===== src/rtl/wb_retire_tracer.sv =====
// wb_retire_tracer: captures retiring write-back instructions into a small
// trace FIFO and presents the head entry on a valid/ready trace port.
// The head entry is kept in a dedicated register, so trc_* never depends
// combinationally on wb_* and still holds the last popped entry when empty.
module wb_retire_tracer #(
  parameter int unsigned DEPTH   = 4,
  parameter logic [31:0] PC_INIT = 32'h200
) (
  input  logic                       clk,
  input  logic                       rst_n,
  input  logic                       wb_valid_i,
  input  logic [31:0]                wb_pc_i,
  input  logic [31:0]                wb_insn_i,
  input  logic                       wb_we_i,
  input  logic [4:0]                 wb_dst_i,
  input  logic [31:0]                wb_r_i,
  input  logic                       clr_i,
  output logic                       trc_valid_o,
  input  logic                       trc_ready_i,
  output logic [31:0]                trc_pc_o,
  output logic [31:0]                trc_insn_o,
  output logic                       trc_we_o,
  output logic [4:0]                 trc_rd_o,
  output logic [31:0]                trc_wdata_o,
  output logic [31:0]                trc_order_o,
  output logic [$clog2(DEPTH):0]     level_o,
  output logic                       ovf_o
);
  localparam int AW = $clog2(DEPTH);
  localparam int LW = AW + 1;

  typedef struct packed {
    logic [31:0] pc;
    logic [31:0] insn;
    logic        we;
    logic [4:0]  rd;
    logic [31:0] wdata;
    logic [31:0] order;
  } ent_t;

  localparam ent_t HEAD_RST = '{pc: PC_INIT, insn: 32'h13, we: 1'b0,
                                rd: 5'd0, wdata: 32'd0, order: 32'd0};

  ent_t          mem_q [DEPTH];
  ent_t          mem_d [DEPTH];
  ent_t          head_q, head_d;
  ent_t          new_ent;
  logic [AW-1:0] wr_q, wr_d, rd_q, rd_d, rd_nxt;
  logic [LW-1:0] level_q, level_d;
  logic [31:0]   order_q, order_d;
  logic          ovf_q, ovf_d;
  logic          full, pop, push;

  // Next-state: push/pop decode, storage write, head refresh, clear priority
  always_comb begin
    mem_d   = mem_q;
    head_d  = head_q;
    wr_d    = wr_q;
    rd_d    = rd_q;
    level_d = level_q;
    order_d = order_q;
    ovf_d   = ovf_q;

    full   = (level_q == LW'(DEPTH));
    pop    = (level_q != '0) && trc_ready_i;
    push   = wb_valid_i && !clr_i && (!full || pop);
    rd_nxt = rd_q + AW'(1);

    new_ent.pc    = wb_pc_i;
    new_ent.insn  = wb_insn_i;
    new_ent.we    = wb_we_i && (wb_dst_i != 5'd0);
    new_ent.rd    = wb_dst_i;
    new_ent.wdata = new_ent.we ? wb_r_i : 32'd0;
    new_ent.order = order_q;

    if (clr_i) begin
      level_d = '0;
      wr_d    = '0;
      rd_d    = '0;
      ovf_d   = 1'b0;
      order_d = '0;
    end else begin
      if (wb_valid_i && full && !pop) ovf_d = 1'b1;
      if (push) begin
        mem_d[wr_q] = new_ent;
        wr_d        = wr_q + AW'(1);
        order_d     = order_q + 32'd1;
      end
      if (pop) rd_d = rd_nxt;
      if (push && !pop)      level_d = level_q + LW'(1);
      else if (pop && !push) level_d = level_q - LW'(1);
      // Head tracks the oldest occupied entry; left alone once empty
      if (pop && level_q > LW'(1))          head_d = mem_q[rd_nxt];
      else if (push && (pop || level_q == '0)) head_d = new_ent;
    end
  end

  // State registers; reset discards every entry immediately
  always_ff @(posedge clk or negedge rst_n) begin
    if (!rst_n) begin
      for (int i = 0; i < DEPTH; i++) mem_q[i] <= '0;
      head_q  <= HEAD_RST;
      wr_q    <= '0;
      rd_q    <= '0;
      level_q <= '0;
      order_q <= '0;
      ovf_q   <= 1'b0;
    end else begin
      mem_q   <= mem_d;
      head_q  <= head_d;
      wr_q    <= wr_d;
      rd_q    <= rd_d;
      level_q <= level_d;
      order_q <= order_d;
      ovf_q   <= ovf_d;
    end
  end

  assign trc_valid_o = (level_q != '0);
  assign trc_pc_o    = head_q.pc;
  assign trc_insn_o  = head_q.insn;
  assign trc_we_o    = head_q.we;
  assign trc_rd_o    = head_q.rd;
  assign trc_wdata_o = head_q.wdata;
  assign trc_order_o = head_q.order;
  assign level_o     = level_q;
  assign ovf_o       = ovf_q;
endmodule


===== config.mk =====
export PLATFORM = ihp-sg13g2
export DESIGN_NAME = wb_retire_tracer
export DESIGN_NICKNAME = d
export VERILOG_FILES = /design/src/rtl/wb_retire_tracer.sv
export SDC_FILE = /design/constraint.sdc
export NUM_CORES = 1
export LEC_CHECK = 0
export BUFFER_PORTS_ARGS = -buffer_cell sg13g2_buf_2
export CAP_MARGIN = 15
export CORE_MARGIN = 22
export CORE_UTILIZATION = 59
export DETAILED_ROUTE_END_ITERATION = 8
export PLACE_DENSITY = 0.82
export SYNTH_ARGS = -nofsm -noshare
export SYNTH_HDL_FRONTEND = slang
export SYNTH_SLANG_ARGS = --single-unit

===== constraint.sdc =====
create_clock -name clk -period 1.9 [get_ports clk]
set_clock_uncertainty 0.1 [all_clocks]
set_input_delay 0.285 -clock clk [delete_from_list [all_inputs] [get_ports clk]]
set_output_delay 0.285 -clock clk [all_outputs]
set_load 0.02 [all_outputs]

===== ihp-sg13g2_excerpts/config.mk =====
# Some lines of ihp-sg13g2/config.mk
# The design's config.mk overrides what is set with ?=.
export DONT_USE_CELLS += \
sg13g2_lgcp_1 \
sg13g2_sighold \
sg13g2_slgcp_1 \
sg13g2_dfrbp_2
export IO_PLACER_V ?= Metal2
export IO_PLACER_H ?= Metal3
export MIN_ROUTING_LAYER    ?= Metal2
export MAX_ROUTING_LAYER    ?= Metal5

===== ihp-sg13g2_excerpts/tech.lef =====
# Some lines of ihp-sg13g2/lef/sg13g2_tech.lef
LAYER Metal2
  TYPE ROUTING ;
  DIRECTION VERTICAL ;
  PITCH 0.48 ;
  WIDTH 0.20 ;
END Metal2
LAYER Metal3
  TYPE ROUTING ;
  DIRECTION HORIZONTAL ;
  PITCH 0.42 ;
  WIDTH 0.20 ;
END Metal3
LAYER Metal4
  TYPE ROUTING ;
  DIRECTION VERTICAL ;
  PITCH 0.48 ;
  WIDTH 0.20 ;
END Metal4
LAYER Metal5
  TYPE ROUTING ;
  DIRECTION HORIZONTAL ;
  PITCH 0.42 ;
  WIDTH 0.20 ;
END Metal5
# Some lines of ihp-sg13g2/lef/sg13g2_stdcell.lef
SITE CoreSite
  CLASS CORE ;
  SIZE 0.48 BY 3.78 ;
END CoreSite

===== ihp-sg13g2_excerpts/setRC.tcl =====
# Some lines of ihp-sg13g2/setRC.tcl
# kohm/um and pF/um, for estimates until the routed wires are extracted.
set_layer_rc -layer Metal2 -resistance 2.53519E-03 -capacitance 1.69121E-04
set_layer_rc -layer Metal3 -resistance 1.54329E-03 -capacitance 1.82832E-04
set_layer_rc -layer Metal4 -resistance 6.31424E-04 -capacitance 1.66454E-04
set_layer_rc -layer Metal5 -resistance 6.84051E-04 -capacitance 8.57431E-05
set_wire_rc -signal -resistance 2.07259E-03 -capacitance 1.73072E-04
set_wire_rc -clock -resistance 2.48603E-03 -capacitance 1.44812E-04

===== ihp-sg13g2_excerpts/cells.lib =====
/* An excerpt, not the whole library; the values are those that the flow read. It holds, for a
   selection of cell families, the type with the most total area after synthesis of run 1. Some
   cells of the worst setup path after synthesis of run 1 are included. Some of that path's arcs
   have their delay table, in full. Further tables are examples, with their first few index points
   only. Everything else is left out. */
/* ihp-sg13g2/lib/sg13g2_stdcell_typ_1p20V_25C.lib */
library (sg13g2_stdcell_typ_1p20V_25C) {
  delay_model : table_lookup;
  capacitive_load_unit (1,pf);
  leakage_power_unit : "1pW";
  time_unit : "1ns";
  voltage_unit : "1V";
  nom_temperature : 25;
  nom_voltage : 1.2;
  operating_conditions (sg13g2_stdcell_typ_1p20V_25C) {
    process : 1;
    temperature : 25;
    voltage : 1.2;
  }
  power_lut_template (POWER_7x7ds1) {
    variable_1 : input_transition_time;
    variable_2 : total_output_net_capacitance;
  }
  lu_table_template (TIMING_DELAY_7x7ds1) {
    variable_1 : input_net_transition;
    variable_2 : total_output_net_capacitance;
  }
  power_lut_template (passive_POWER_7x1ds1) {
    variable_1 : input_transition_time;
  }
  cell (sg13g2_a21oi_1) {
    area : 9.072;
    cell_leakage_power : 114.477;
    pin (Y) {
      direction : "output";
      function : "!((A1*A2)+B1)";
    }
    pin (A1) {
      direction : "input";
      capacitance : 0.00301392;
    }
    pin (A2) {
      direction : "input";
      capacitance : 0.00304949;
    }
    pin (B1) {
      direction : "input";
      capacitance : 0.00287829;
    }
  }
  cell (sg13g2_buf_1) {
    area : 7.2576;
    cell_leakage_power : 110.317;
    pin (X) {
      direction : "output";
      function : "A";
    }
    pin (A) {
      direction : "input";
      capacitance : 0.00226339;
    }
  }
  cell (sg13g2_buf_8) {
    area : 23.5872;
    pin (X) {
      direction : "output";
      function : "A";
      timing () {
        related_pin : "A";
        timing_sense : positive_unate;
        timing_type : combinational;
        cell_rise (TIMING_DELAY_7x7ds1) {
          index_1 ("0.0186, 0.0966, 0.174, 0.3294, 0.6408, 1.263, 2.5074");
          index_2 ("0.001, 0.1872, 0.312, 0.5184, 0.864, 1.44, 2.4");
          values ( \
            "0.0558704, 0.128711, 0.172578, 0.244419, 0.365035, 0.565099, 0.898737", \
            "0.0936785, 0.167695, 0.211413, 0.283443, 0.403843, 0.604508, 0.938082", \
            "0.118276, 0.194256, 0.23788, 0.309986, 0.430223, 0.630608, 0.964049", \
            "0.153844, 0.234287, 0.277558, 0.348997, 0.468887, 0.668695, 1.00243", \
            "0.202884, 0.292883, 0.335451, 0.406911, 0.526009, 0.725633, 1.05896", \
            "0.269509, 0.377137, 0.419155, 0.489546, 0.608051, 0.806617, 1.13888", \
            "0.359444, 0.487487, 0.536873, 0.606497, 0.725066, 0.923544, 1.25452" \
          );
        }
      }
    }
    pin (A) {
      direction : "input";
      capacitance : 0.00856578;
    }
  }
  cell (sg13g2_dfrbpq_1) {
    area : 48.9888;
    cell_leakage_power : 510.516;
    pin (Q) {
      direction : "output";
      function : "IQ";
      timing () {
        related_pin : "CLK";
        timing_sense : non_unate;
        timing_type : rising_edge;
        cell_fall (TIMING_DELAY_7x7ds1) {
          index_1 ("0.0186, 0.0966, 0.174, 0.3294, 0.6408, 1.263, 2.5074");
          index_2 ("0.001, 0.0234, 0.039, 0.0648, 0.108, 0.18, 0.3");
          values ( \
            "0.154285, 0.209118, 0.243731, 0.300859, 0.396453, 0.555453, 0.820278", \
            "0.191894, 0.246853, 0.281603, 0.338701, 0.434144, 0.593605, 0.857955", \
            "0.217177, 0.272107, 0.306819, 0.363899, 0.459339, 0.618299, 0.883161", \
            "0.253708, 0.308658, 0.343414, 0.400468, 0.495945, 0.654813, 0.919667", \
            "0.304544, 0.359502, 0.394272, 0.451322, 0.546755, 0.705678, 0.97054", \
            "0.373717, 0.428682, 0.463415, 0.520528, 0.615938, 0.774976, 1.03977", \
            "0.460282, 0.51517, 0.549932, 0.607023, 0.702482, 0.861511, 1.12629" \
          );
        }
      }
    }
    pin (CLK) {
      direction : "input";
      capacitance : 0.00276968;
      internal_power () {
        rise_power (passive_POWER_7x1ds1) {
          index_1 ("0.0186, 0.0966");
          values ( \
            "0.0110468, 0.0106605" \
          );
        }
      }
    }
    pin (D) {
      direction : "input";
      capacitance : 0.00141962;
    }
    pin (RESET_B) {
      direction : "input";
      capacitance : 0.00508666;
    }
    ff (IQ,IQN) {
      clear : "RESET_B'";
      clocked_on : "CLK";
      next_state : "D";
    }
  }
  cell (sg13g2_mux2_1) {
    area : 18.144;
    cell_leakage_power : 246.339;
    pin (X) {
      direction : "output";
      function : "(!S*A0)+(S*A1)";
      internal_power () {
        related_pin : "S";
        rise_power (POWER_7x7ds1) {
          index_1 ("0.0186, 0.0966");
          index_2 ("0.001, 0.0234");
          values ( \
            "0.00907677, 0.00945737", \
            "0.00898543, 0.00934673" \
          );
        }
      }
    }
    pin (A0) {
      direction : "input";
      capacitance : 0.00278055;
    }
    pin (A1) {
      direction : "input";
      capacitance : 0.00288461;
    }
    pin (S) {
      direction : "input";
      capacitance : 0.00505031;
    }
  }
  cell (sg13g2_nor3_1) {
    area : 9.072;
    pin (Y) {
      direction : "output";
      function : "!(A+B+C)";
      timing () {
        related_pin : "C";
        timing_sense : negative_unate;
        timing_type : combinational;
        cell_rise (TIMING_DELAY_7x7ds1) {
          index_1 ("0.0186, 0.0966, 0.174, 0.3294, 0.6408, 1.263, 2.5074");
          index_2 ("0.001, 0.0234, 0.039, 0.0648, 0.108, 0.18, 0.3");
          values ( \
            "0.05497, 0.255903, 0.392517, 0.618077, 0.995398, 1.62475, 2.67217", \
            "0.079928, 0.28532, 0.42247, 0.648649, 1.02742, 1.6559, 2.70405", \
            "0.0963977, 0.315647, 0.452484, 0.678887, 1.0568, 1.68655, 2.73439", \
            "0.11943, 0.375461, 0.516709, 0.74326, 1.12112, 1.75048, 2.79877", \
            "0.152682, 0.473243, 0.633798, 0.873176, 1.25466, 1.88333, 2.93113", \
            "0.200094, 0.611651, 0.809913, 1.09075, 1.50509, 2.14683, 3.19143", \
            "0.268871, 0.802406, 1.05985, 1.41127, 1.91209, 2.6306, 3.7215" \
          );
        }
      }
    }
    pin (A) {
      direction : "input";
      capacitance : 0.00301098;
    }
    pin (B) {
      direction : "input";
      capacitance : 0.00302226;
    }
    pin (C) {
      direction : "input";
      capacitance : 0.00289876;
    }
  }
}

[The excerpt's cells in the synthesized netlist of run 1]
Instances and area
  dfrbpq_1: count 710, area 34782.0 µm²
  mux2_1: count 541, area 9815.9 µm²
  a21oi_1: count 273, area 2476.7 µm²
  buf_1: count 195, area 1415.2 µm²
  buf_8: count 4, area 94.3 µm²
  nor3_1: count 5, area 45.4 µm²
  types not in the excerpt (28): count 730, area 10632.3 µm²
  total: count 2458, area 59261.9 µm²

[Worst setup path after synthesis of run 1, arc by arc]
Ideal clock, no wire load.
Start of the path
  path type: reg2reg
  launch clock arrival: 0.0000 ns
Arcs
  dfrbpq_1: pins CLK->Q, edges rise->fall, input transition 0.0000 ns, load 0.0236 pF, cell delay 0.2004 ns
  buf_4: pins A->X, edges fall->fall, input transition 0.0791 ns, load 0.0226 pF, cell delay 0.1066 ns
  nor2b_1: pins B_N->Y, edges fall->fall, input transition 0.0339 ns, load 0.0026 pF, cell delay 0.0693 ns
  buf_2: pins A->X, edges fall->fall, input transition 0.0230 ns, load 0.0177 pF, cell delay 0.0856 ns
  a21o_1: pins A2->X, edges fall->fall, input transition 0.0400 ns, load 0.0036 pF, cell delay 0.1165 ns
  buf_4: pins A->X, edges fall->fall, input transition 0.0294 ns, load 0.0239 pF, cell delay 0.0835 ns
  nor3_1: pins C->Y, edges fall->rise, input transition 0.0333 ns, load 0.0057 pF, cell delay 0.1023 ns
  and2_1: pins B->X, edges rise->rise, input transition 0.1136 ns, load 0.0039 pF, cell delay 0.1153 ns
  buf_4: pins A->X, edges rise->rise, input transition 0.0319 ns, load 0.0274 pF, cell delay 0.0995 ns
  buf_8: pins A->X, edges rise->rise, input transition 0.0446 ns, load 0.0435 pF, cell delay 0.0852 ns
  buf_4: pins A->X, edges rise->rise, input transition 0.0360 ns, load 0.0510 pF, cell delay 0.1211 ns
  mux2_1: pins S->X, edges rise->fall, input transition 0.0670 ns, load 0.0014 pF, cell delay 0.1606 ns
End of the path
  data arrival time: 1.3459 ns
  required time: 1.6781 ns
  path slack: 0.3322 ns

==> impl_metrics.py, run 1 <==
metrics = {
    "synthesis": {
        "synth_mux_area_share_pct": 25.2,
        "mappedNetlistArea_sq_um": 59300,
        "seq_area_frac_synth_pct": 58.7,
        "syn-num-nets": 2565,
        "synth_seq_cells": 710,
        "netlist_instances": 2458,
        "synth_comb_area_leader": "multiplexers",
        "synthXorXnorAreaFrac_pct": 0.661,
        "synth.distinct_cells": 34,
        "synth-compound-area-share_pct": 4.52,
        "synthSimpleGateAreaFrac_pct": 6.08,
        "synth_top_flop_cell": "dfrbpq_1",
        "synthesis.yosys.warnings": 1,
        "syn_area_per_cell_sq_um": 24.1,
    },
    "die": {
        "start_util_pct": 59.6,
        "placementRows": 83,
        "fp.dieArea_sq_um": 130000,
        "tapcell.inserted": 0,
        "chipHeight_um": 361,
        "fp.coreArea_sq_um": 99400,
        "floorplan.die.width_um": 361,
        "io_pins": 246,
    },
    "power_and_ir_drop": {
        "powerDensity_nw_per_um2": 626,
        "irDropWorstVdd_v": 0.0238,
        "static-leakage-power_nw": 2540,
        "report.power.total_mw": 42.9,
    },
    "place": {
        "place_congestion": 0.560,
        "placed_cells": 2857,
        "post-place-ws_ns": 0.0488,
        "port_buffers": 245,
        "post-dp-hpwl_mm": 80.6,
        "place_area_sq_um": 63200,
    },
    "sta": {
        "timing_hold_violations_final": 0,
        "worst_slack_on_hold_paths_ns": 0.0684,
        "timing.setup.tns_ns": 0,
        "slew_headroom_pct": 84.9,
        "setup_violations": 0,
        "min_period_over_period_pct": 98.1,
        "max_freq_ghz": 0.537,
        "min_period_ns": 1.86,
        "worstMarginPinSlew_ns": 0.378,
        "timing_max_transition_violations_final": 0,
        "fin_ws_ns": 0.0370,
        "drv_fanout": 1,
    },
    "cts": {
        "clockRootBuffer": "buf_16",
        "cts.sinks": 710,
        "clkLatencyLatePin_ns": 0.35,
        "ctsLongestPathBuffers": 3,
        "cts.clk_slew.worst_paths_ns": 0.02,
        "max_h_tree_level": 4,
        "cts-buffers-inserted": 106,
        "tritoncts": "built",
    },
    "final_layout": {
        "post-route-cell-area_sq_um": 68600,
        "finish.utilization_pct": 69.0,
        "instances_no_fill": 2988,
        "diodes": 0,
        "drive_above_1_share_pct": 17.6,
        "num-nets-final": 3089,
        "area_growth_syn_to_layout_pct": 15.8,
    },
    "run_status": {
        "outcome": "finished, violations left",
        "violations": "fanout limit",
    },
    "worst_setup_path": {
        "critical_path_arrival_ns": 2.00,
        "crit_path_max_fanout": 8,
        "worstSetupPathType": "in -> reg",
        "worst_setup_path_start_kind": "input pin",
        "worst_ep_required_ns": 2.03,
        "timing.critical_path.to_type": "register",
    },
    "route": {
        "wl_mm": 110,
        "route.antenna.remaining_nets": 0,
        "drt_first_pass_iters": 7,
        "vias_after_detailed_routing": 20700,
        "drtIter0Drc": 791,
        "avgRoutedWirePerCell_um": 36.7,
        "detail_route.vias_per_cell": 6.93,
        "drc_errors": 0,
    },
    "job": {
        "max-cap-violations": 0,
    },
    "global_routing": {
        "grt_use_total_pct": 10.9,
        "groute.layer.metal4.usage_pct": 0.139,
        "grt_use_metal3_pct": 18.2,
        "grt_most_used_layer": "Metal2",
        "grt_pass1_wl_mm": 170,
        "antenna_found_initial": 0,
        "grt_max_degree": 17,
        "first_global_vias": 22900,
        "grt_util_metal2_pct": 25.9,
        "global_route.overflow_total": 0,
    },
    "min_path": {
        "worst_hold_path_type": "in -> reg",
    },
}
==> what timing repair did <==
action | CTS | global route
hold buffers | 16 | 0
hold endpoints to repair | 39 | 0
setup buffers | 0 | 1
endpoints found under the setup margin | 0 | 70
resized for setup | 0 | 1
==> cell families (layout without fill, tap and decap cells) <==
family,count (synthesis),in the layout
AND/OR/NAND/NOR,422,422
XOR/XNOR,27,27
multiplexers,676,676
AO/OA/AOI/OAI,294,294
buffers and inverters,329,859
flip-flops,710,710
==> path summary, 6_finish.rpt <==
path / start / endpoint / slack [ns] / cells after the start
min in group asynchronous: rst_n / mem_q[380]$_DFFE_PN0P_ / 0.28 / 2
hold reg to reg: ovf_o$_DFFE_PN0P_ / ovf_o$_DFFE_PN0P_ / 0.20 / 2
max in group asynchronous: rst_n / mem_q[130]$_DFFE_PN0P_ / 0.80 / 5
setup reg to reg: level_o[0]$_DFFE_PN0P_ / trc_wdata_o[25]$_DFFE_PN0P_ / 0.06 / 9
hold / removal: wb_insn_i[11] / mem_q[483]$_DFFE_PN0P_ / 0.07 / 2
setup / recovery: trc_ready_i / mem_q[460]$_DFFE_PN0P_ / 0.04 / 10
==> synth_stat cells (4+ instances only) <==
| cell type | n | area (sq um) |
|---|---|---|
| a21oi_1 | 273 | 2480 |
| and2_1 | 36 | 327 |
| and4_1 | 4 | 58.1 |
| buf_1 | 195 | 1420 |
| buf_2 | 77 | 699 |
| buf_4 | 36 | 523 |
| buf_8 | 4 | 94.3 |
| dfrbpq_1 | 710 | 34800 |
| inv_1 | 16 | 87.1 |
| mux2_1 | 541 | 9820 |
| mux4_1 | 134 | 5110 |
| nand2_1 | 18 | 131 |
| nand2b_1 | 6 | 54.4 |
| nand3_1 | 13 | 118 |
| nand4_1 | 15 | 163 |
| nor2_1 | 169 | 1230 |
| nor2b_1 | 137 | 1240 |
| nor3_1 | 5 | 45.4 |
| nor4_1 | 6 | 65.3 |
| o21ai_1 | 17 | 154 |
| xnor2_1 | 11 | 160 |
| xor2_1 | 16 | 232 |
==> routing by layer <==
metal	share of wire, %	wire [um]	vias to the layer above
Metal1	-	-	10400
Metal2	52	57100	10000
Metal3	47	51100	251
Metal5	0	0	-
Metal4	1.4	1540	0
==> critical path: stages <==
cell           delay [ns]
dlygate4sd3_1        0.36
buf_2                0.11
nor2b_1              0.13
a21o_1               0.20
nor3_1               0.07
nand2b_1             0.07
buf_4                0.16
buf_4                0.17
buf_1                0.22
mux2_1               0.21
==> registers in the layout (all words and copies together) (netlist names), 2 cells and up <==
signal       count
level_o          3
mem_q          536
order_q         32
rd_q             2
trc_insn_o      32
trc_order_o     32
trc_pc_o        32
trc_rd_o         5
trc_wdata_o     32
wr_q             2
==> report_power, final <==
group,internal [mW],switching [mW]
clock,8.63,4.39
sequential,23.9,1.02
combinational,3.01,1.99
==> layout by cell type (no fill, tap or decap) <==
cell type | netlist | layout
a221oi_1 | 1 | 1
and2_1 | 36 | 35
nor3_1 | 5 | 5
mux2_2 | 1 | 1
o21ai_1 | 17 | 17
nand2b_1 | 6 | 6
mux2_1 | 541 | 541
and3_1 | 3 | 3
or3_1 | 3 | 3
buf_1 | 195 | 306
nor2b_1 | 137 | 137
dlygate4sd3_1 | 0 | 16
and2_2 | 0 | 1
xor2_1 | 16 | 16
nor2_2 | 1 | 1
a21oi_1 | 273 | 273
buf_4 | 36 | 32
nor4_2 | 1 | 1
nand3_1 | 13 | 13
nor2_1 | 169 | 169
buf_2 | 77 | 334
nand2_1 | 18 | 18
inv_2 | 0 | 1
and4_1 | 4 | 4
mux4_1 | 134 | 134
a22oi_1 | 2 | 2
xnor2_1 | 11 | 11
nor3_2 | 1 | 1
nor4_1 | 6 | 6
buf_8 | 4 | 39
buf_16 | 1 | 115
or2_1 | 1 | 1
nand3b_1 | 3 | 3
dfrbpq_1 | 710 | 710
inv_1 | 16 | 16
a21o_1 | 1 | 1
nand4_1 | 15 | 15
==> layout make-up <==
class	instances	area, sq um
Clock buffer	113	5130
Inverter	16	87.1
Multi-Input combinational cell	1419	21600
Fill cell	3901	30800
Timing Repair Buffer	729	6990
Clock inverter	1	7.26
Sequential cell	710	34800
No activity file was read; power rests on OpenSTA's default activity.
==> run 2: changes to the inputs <==
--- a/config.mk
+++ b/config.mk
@@ -11,6 +11,7 @@
 export CORE_UTILIZATION = 59
 export DETAILED_ROUTE_END_ITERATION = 8
 export PLACE_DENSITY = 0.82
+export RECOVER_POWER = 50
 export SYNTH_ARGS = -nofsm -noshare
 export SYNTH_HDL_FRONTEND = slang
 export SYNTH_SLANG_ARGS = --single-unit
==> impl_metrics.py, run 2 (same netlist as run 1, synthesis figures left out) <==
metrics = {
    "route": {
        "detail_route.vias_per_cell": 6.93,
        "drtIter0Drc": 828,
        "wl_metal2_mm": 56.9,
        "drt_first_pass_iters": 7,
        "wire_length_on_metal4_mm": 1.80,
        "drc_errors": 0,
        "route.antenna.remaining_nets": 0,
        "uppermost_routed_layer": "Metal5",
        "wl_mm": 110,
        "metal3RoutedLength_mm": 51.0,
        "vias_after_detailed_routing": 20700,
        "avgRoutedWirePerCell_um": 36.7,
    },
    "min_path": {
        "min_from": "wb_insn_i[11]",
        "worst_hold_path_type": "in -> reg",
        "worst_hold_path.endpoint": "mem_q[483]$_DFFE_PN0P_",
        "holdPathStages": 2,
    },
    "global_routing": {
        "grt_max_degree": 17,
        "antenna_found_initial": 0,
        "global_route.overflow_total": 0,
        "grt_pass1_wl_mm": 170,
        "first_global_vias": 22900,
        "grt_use_total_pct": 10.9,
    },
    "die": {
        "fp.dieArea_sq_um": 130000,
        "io_pins": 246,
        "placementRows": 83,
        "chipHeight_um": 361,
        "fp.coreArea_sq_um": 99400,
        "start_util_pct": 59.6,
        "floorplan.die.width_um": 361,
        "tapcell.inserted": 0,
    },
    "cts": {
        "cts-buffers-inserted": 106,
        "clkLatencyLatePin_ns": 0.35,
        "ctsLongestPathBuffers": 3,
        "clockRootBuffer": "buf_16",
        "cts.clk_slew.worst_paths_ns": 0.02,
        "max_h_tree_level": 4,
        "cts.sinks": 710,
        "tritoncts": "built",
    },
    "worst_setup_path": {
        "worst-path-buf-inv": 5,
        "critical_path_arrival_ns": 1.99,
        "worst_setup_path_start_kind": "input pin",
        "worstRegToRegCells": 9,
        "r2r_end": "trc_wdata_o[25]$_DFFE_PN0P_",
        "reg2reg_from": "level_o[0]$_DFFE_PN0P_",
        "critPathSlowestCell": "dlygate4sd3_1",
        "cpLargestDelayFamily": "buffers and inverters",
        "timing.critical_path.to_type": "register",
        "worst_ep_required_ns": 2.03,
        "crit_path_max_fanout": 8,
        "crit_chain": "dlygate4sd3_1, buf_2, nor2b_1, a21o_1, nor3_1, nand2b_1, buf_4, buf_4, buf_1, mux2_1",
        "critical_path.most_common_cell": "buf_4",
        "worstSetupPathType": "in -> reg",
        "worstSetupPathDepth": 10,
        "cp_slowest_stage_delay_ns": 0.36,
        "r2r_setup_slk_ns": 0.08,
    },
    "sta": {
        "worstMarginPinSlew_ns": 0.378,
        "timing_max_transition_violations_final": 0,
        "min_period_over_period_pct": 97.7,
        "drv_fanout": 1,
        "fin_ws_ns": 0.0428,
        "max_freq_ghz": 0.538,
        "timing.setup.tns_ns": 0,
        "timing_hold_violations_final": 0,
        "min_period_ns": 1.86,
        "slew_headroom_pct": 84.9,
        "setup_violations": 0,
    },
    "power_and_ir_drop": {
        "power_switching_mw": 7.39,
        "sequentialPowerShare_pct": 58.1,
        "power_report.internal_total_mw": 35.4,
        "power.switching_fraction_pct": 17.2,
        "irDropWorstVdd_v": 0.0238,
        "fraction_of_power_consumed_by_the_clock_network_pct": 30.4,
        "powerDensity_nw_per_um2": 627,
        "share_comb_of_total_power_pct": 11.5,
        "static-leakage-power_nw": 2540,
    },
    "final_layout": {
        "drive_above_1_share_pct": 13.8,
        "largest_register_ffs": 536,
        "mostFrequentLayoutCell": "dfrbpq_1",
        "max_flop_register": "mem_q",
        "num-nets-final": 3089,
        "area_growth_syn_to_layout_pct": 15.2,
        "final_cell_mix": "dfrbpq_1, mux2_1, buf_1",
        "fillCellCount": 3959,
        "diodes": 0,
    },
    "place": {
        "port_buffers": 245,
        "place_congestion": 0.560,
        "post-dp-hpwl_mm": 80.6,
        "post-place-ws_ns": 0.0488,
    },
    "job": {
        "max-cap-violations": 0,
    },
    "run_status": {
        "violations": "fanout limit",
        "outcome": "finished, violations left",
    },
}
-- run 2: final cells by class --
class / instances / area (sq um) / share of cell area, %
Sequential cell: 710 / 34800 / 50.9
Multi-Input combinational cell: 1419 / 21600 / 31.7
Timing Repair Buffer: 729 / 6660 / 9.76
Clock buffer: 113 / 5130 / 7.51
Inverter: 16 / 87.1 / 0.128
Clock inverter: 1 / 7.26 / 0.0106
-- run 2: what timing repair did --
item	in CTS	in global routing
setup endpoints to repair	0	70
hold buffers	16	0
setup buffers	0	1
resized for setup	0	1
endpoints found under the hold margin	39	0
-- run 2: through the flow --
stage               instance area, sq um  util, %  power (mW)  instances  hold slack [ns]
floorplan                          59300        -        28.2       2458            0.198
global placement                   63200     63.6        29.7       2855            0.181
detailed placement                 63200     63.6        30.0       2857            0.184
CTS                                68600     69.0        43.0       2987           0.0100
global route                       68300     68.7        44.0       2988         0.000347
finish                             68300     68.7        42.8       2988           0.0685
-- run 2: metal layers --
layer   vias to the layer above  global-route usage (%)
Metal5                        -                       0
Metal2                    10000                    25.9
Metal1                    10400                       -
Metal3                      278                    18.2
Metal4                        6                   0.139
-- run 2: power groups by stage --
stage	Sequential, mW	Clock (mW)	Combinational [mW]
3_3_place_gp	24.9	0	4.79
6_report	24.9	13.0	4.91
5_1_grt	25.1	13.6	5.27
3_5_place_dp	25.0	0	4.94
2_1_floorplan	25.0	0	3.21
4_1_cts	24.9	13.1	5.02
-- run 2: worst max-delay path by stage --
stage / from / end / slack [ns]
finish: trc_ready_i / mem_q[460]$_DFFE_PN0P_ / 0.04
global route: level_o[0]$_DFFE_PN0P_ / trc_wdata_o[25]$_DFFE_PN0P_ / -0.03
CTS: level_o[0]$_DFFE_PN0P_ / trc_pc_o[18]$_DFFE_PN0P_ / 0.05
detailed placement: wb_valid_i / mem_q[184]$_DFFE_PN0P_ / 0.05
global placement: wb_valid_i / mem_q[183]$_DFFE_PN0P_ / 0.10
floorplan: level_o[2]$_DFFE_PN0P_ / mem_q[206]$_DFFE_PN0P_ / 0.33
==> run 3: changes to the inputs <==
--- a/config.mk
+++ b/config.mk
@@ -8,9 +8,10 @@
 export BUFFER_PORTS_ARGS = -buffer_cell sg13g2_buf_2
 export CAP_MARGIN = 15
 export CORE_MARGIN = 22
-export CORE_UTILIZATION = 59
+export CORE_UTILIZATION = 60
 export DETAILED_ROUTE_END_ITERATION = 8
-export PLACE_DENSITY = 0.82
+export HOLD_SLACK_MARGIN = 0.05
+export PLACE_DENSITY = 0.83
 export RECOVER_POWER = 50
 export SYNTH_ARGS = -nofsm -noshare
 export SYNTH_HDL_FRONTEND = slang
==> constraint.sdc (replaced) <==
create_clock -name clk -period 2.35 [get_ports clk]
set_clock_uncertainty 0.1 [all_clocks]
set_input_delay 0.3525 -clock clk [delete_from_list [all_inputs] [get_ports clk]]
set_output_delay 0.3525 -clock clk [all_outputs]
set_load 0.02 [all_outputs]
==> impl_metrics.py, run 3 (same netlist as run 1, synthesis figures left out) <==
metrics = {
    "run_status": {
        "outcome": "finished, violations left",
        "violations": "fanout limit",
    },
    "min_path": {
        "worst_hold_path_type": "in -> reg",
        "min_from": "wb_insn_i[15]",
    },
    "final_layout": {
        "multiInputGateArea_sq_um": 21600,
        "diodes": 0,
        "regArea_sq_um": 34800,
        "mostFrequentLayoutCell": "dfrbpq_1",
        "finish.utilization_pct": 69.0,
        "fillCellCount": 3933,
        "max_flop_register": "mem_q",
        "largest_register_ffs": 536,
        "drive_above_1_share_pct": 10.2,
        "final_cell_mix": "dfrbpq_1, mux2_1, buf_1",
        "num-nets-final": 3029,
        "area_growth_syn_to_layout_pct": 13.3,
    },
    "global_routing": {
        "grt_pass1_wl_mm": 164,
        "grt_max_degree": 17,
        "grt_use_total_pct": 10.7,
        "global_route.overflow_total": 0,
        "antenna_found_initial": 0,
        "first_global_vias": 22000,
    },
    "sta": {
        "worstMarginPinSlew_ns": 0.428,
        "timing_hold_violations_final": 0,
        "rsz_0062_raised_after_global_routing": "no",
        "setup_violations": 0,
        "drv_fanout": 1,
        "min_period_over_period_pct": 84.0,
        "timing_max_transition_violations_final": 0,
        "slew_headroom_pct": 82.9,
        "min_period_ns": 1.97,
        "timing.setup.tns_ns": 0,
        "max_freq_ghz": 0.507,
    },
    "place": {
        "post-dp-hpwl_mm": 79.4,
        "place_congestion": 0.538,
        "port_buffers": 245,
    },
    "route": {
        "drtIter0Drc": 950,
        "drc_errors": 0,
        "route.antenna.remaining_nets": 0,
        "avgRoutedWirePerCell_um": 36.6,
        "drt_first_pass_iters": 7,
        "vias_after_detailed_routing": 20200,
        "wl_mm": 107,
        "detail_route.vias_per_cell": 6.88,
    },
    "die": {
        "io_pins": 246,
        "floorplan.die.width_um": 358,
        "placementRows": 82,
        "tapcell.inserted": 0,
        "start_util_pct": 60.9,
        "fp.dieArea_sq_um": 128000,
        "fp.coreArea_sq_um": 97300,
        "chipHeight_um": 358,
    },
    "job": {
        "max-cap-violations": 0,
    },
    "power_and_ir_drop": {
        "report.power.total_mw": 34.5,
        "powerDensity_nw_per_um2": 514,
        "power_switching_mw": 5.91,
        "share_comb_of_total_power_pct": 11.2,
        "irDropWorstVdd_v": 0.00380,
        "sequentialPowerShare_pct": 58.4,
        "power.switching_fraction_pct": 17.1,
        "static-leakage-power_nw": 2440,
        "fraction_of_power_consumed_by_the_clock_network_pct": 30.4,
        "power_report.internal_total_mw": 28.6,
    },
    "worst_setup_path": {
        "worst_setup_path_start_kind": "input pin",
        "timing.critical_path.to_type": "register",
        "worst_ep_required_ns": 2.47,
        "critical_path_arrival_ns": 2.09,
        "worstSetupStartpoint": "clr_i",
        "reg2reg_from": "level_o[2]$_DFFE_PN0P_",
        "worstSetupPathType": "in -> reg",
        "crit_path_max_fanout": 8,
    },
    "cts": {
        "cts.sinks": 710,
        "ctsLongestPathBuffers": 3,
        "cts.clk_slew.worst_paths_ns": 0.02,
        "max_h_tree_level": 4,
        "tritoncts": "built",
        "clkLatencyLatePin_ns": 0.35,
        "clockRootBuffer": "buf_16",
        "cts-buffers-inserted": 106,
    },
}
## run 3: through the flow
stage	std cells	hold WS, ns	setup WS, ns	instance area (sq um)
after global placement	2812	0.178	0.286	62300
after floorplan	2458	0.198	0.782	59300
final	2928	0.138	0.376	67100
after CTS	2928	0.0657	0.428	67500
after global routing	2928	0.0744	0.280	67100
after detailed placement	2813	0.187	0.231	62300
## run 3: final timing paths
check,cells past startpoint,slack (ns),end
max reg2reg,8,0.43,mem_q[381]$_DFFE_PN0P_
min in group asynchronous,2,0.60,mem_q[220]$_DFFE_PN0P_
min,2,0.14,mem_q[85]$_DFFE_PN0P_
max in group asynchronous,5,0.73,mem_q[98]$_DFFE_PN0P_
min reg2reg,2,0.20,ovf_o$_DFFE_PN0P_
max,8,0.38,mem_q[83]$_DFFE_PN0P_
## run 3: cell type report
cell class	instances	area share [%]
clock buffer	113	7.64
timing repair buffer	669	8.19
multi-input combinational	1419	32.2
inverter	16	0.130
clock inverter	1	0.0108
sequential	710	51.8
## run 3: repair_timing
item                      CTS  global route
hold endpoints to repair    3             0
gates resized for setup     0             0
setup buffers               0             0
hold buffers                1             0
## run 3: power by group through the flow
stage                     Sequential, mW  Combinational (mW)  Clock [mW]
after floorplan                     20.2                2.60           0
after global placement              20.1                3.82           0
after detailed placement            20.2                3.93           0
after CTS                           20.1                3.98        10.5
after global routing                20.3                4.13        10.9
final                               20.1                3.85        10.5
## run 3: worst max-delay path: stages
cell	delay, ns
dlygate4sd3_1	0.35
buf_1	0.14
buf_1	0.17
nor2_1	0.11
and3_1	0.36
buf_2	0.23
buf_1	0.17
mux2_1	0.19
## run 3: layer usage
metal	wire (um)	GRT usage [%]	vias to the layer above
Metal2	56000	25.7	9623
Metal4	1740	0.0495	4
Metal5	11	0	-
Metal1	-	-	10300
Metal3	49200	17.8	255
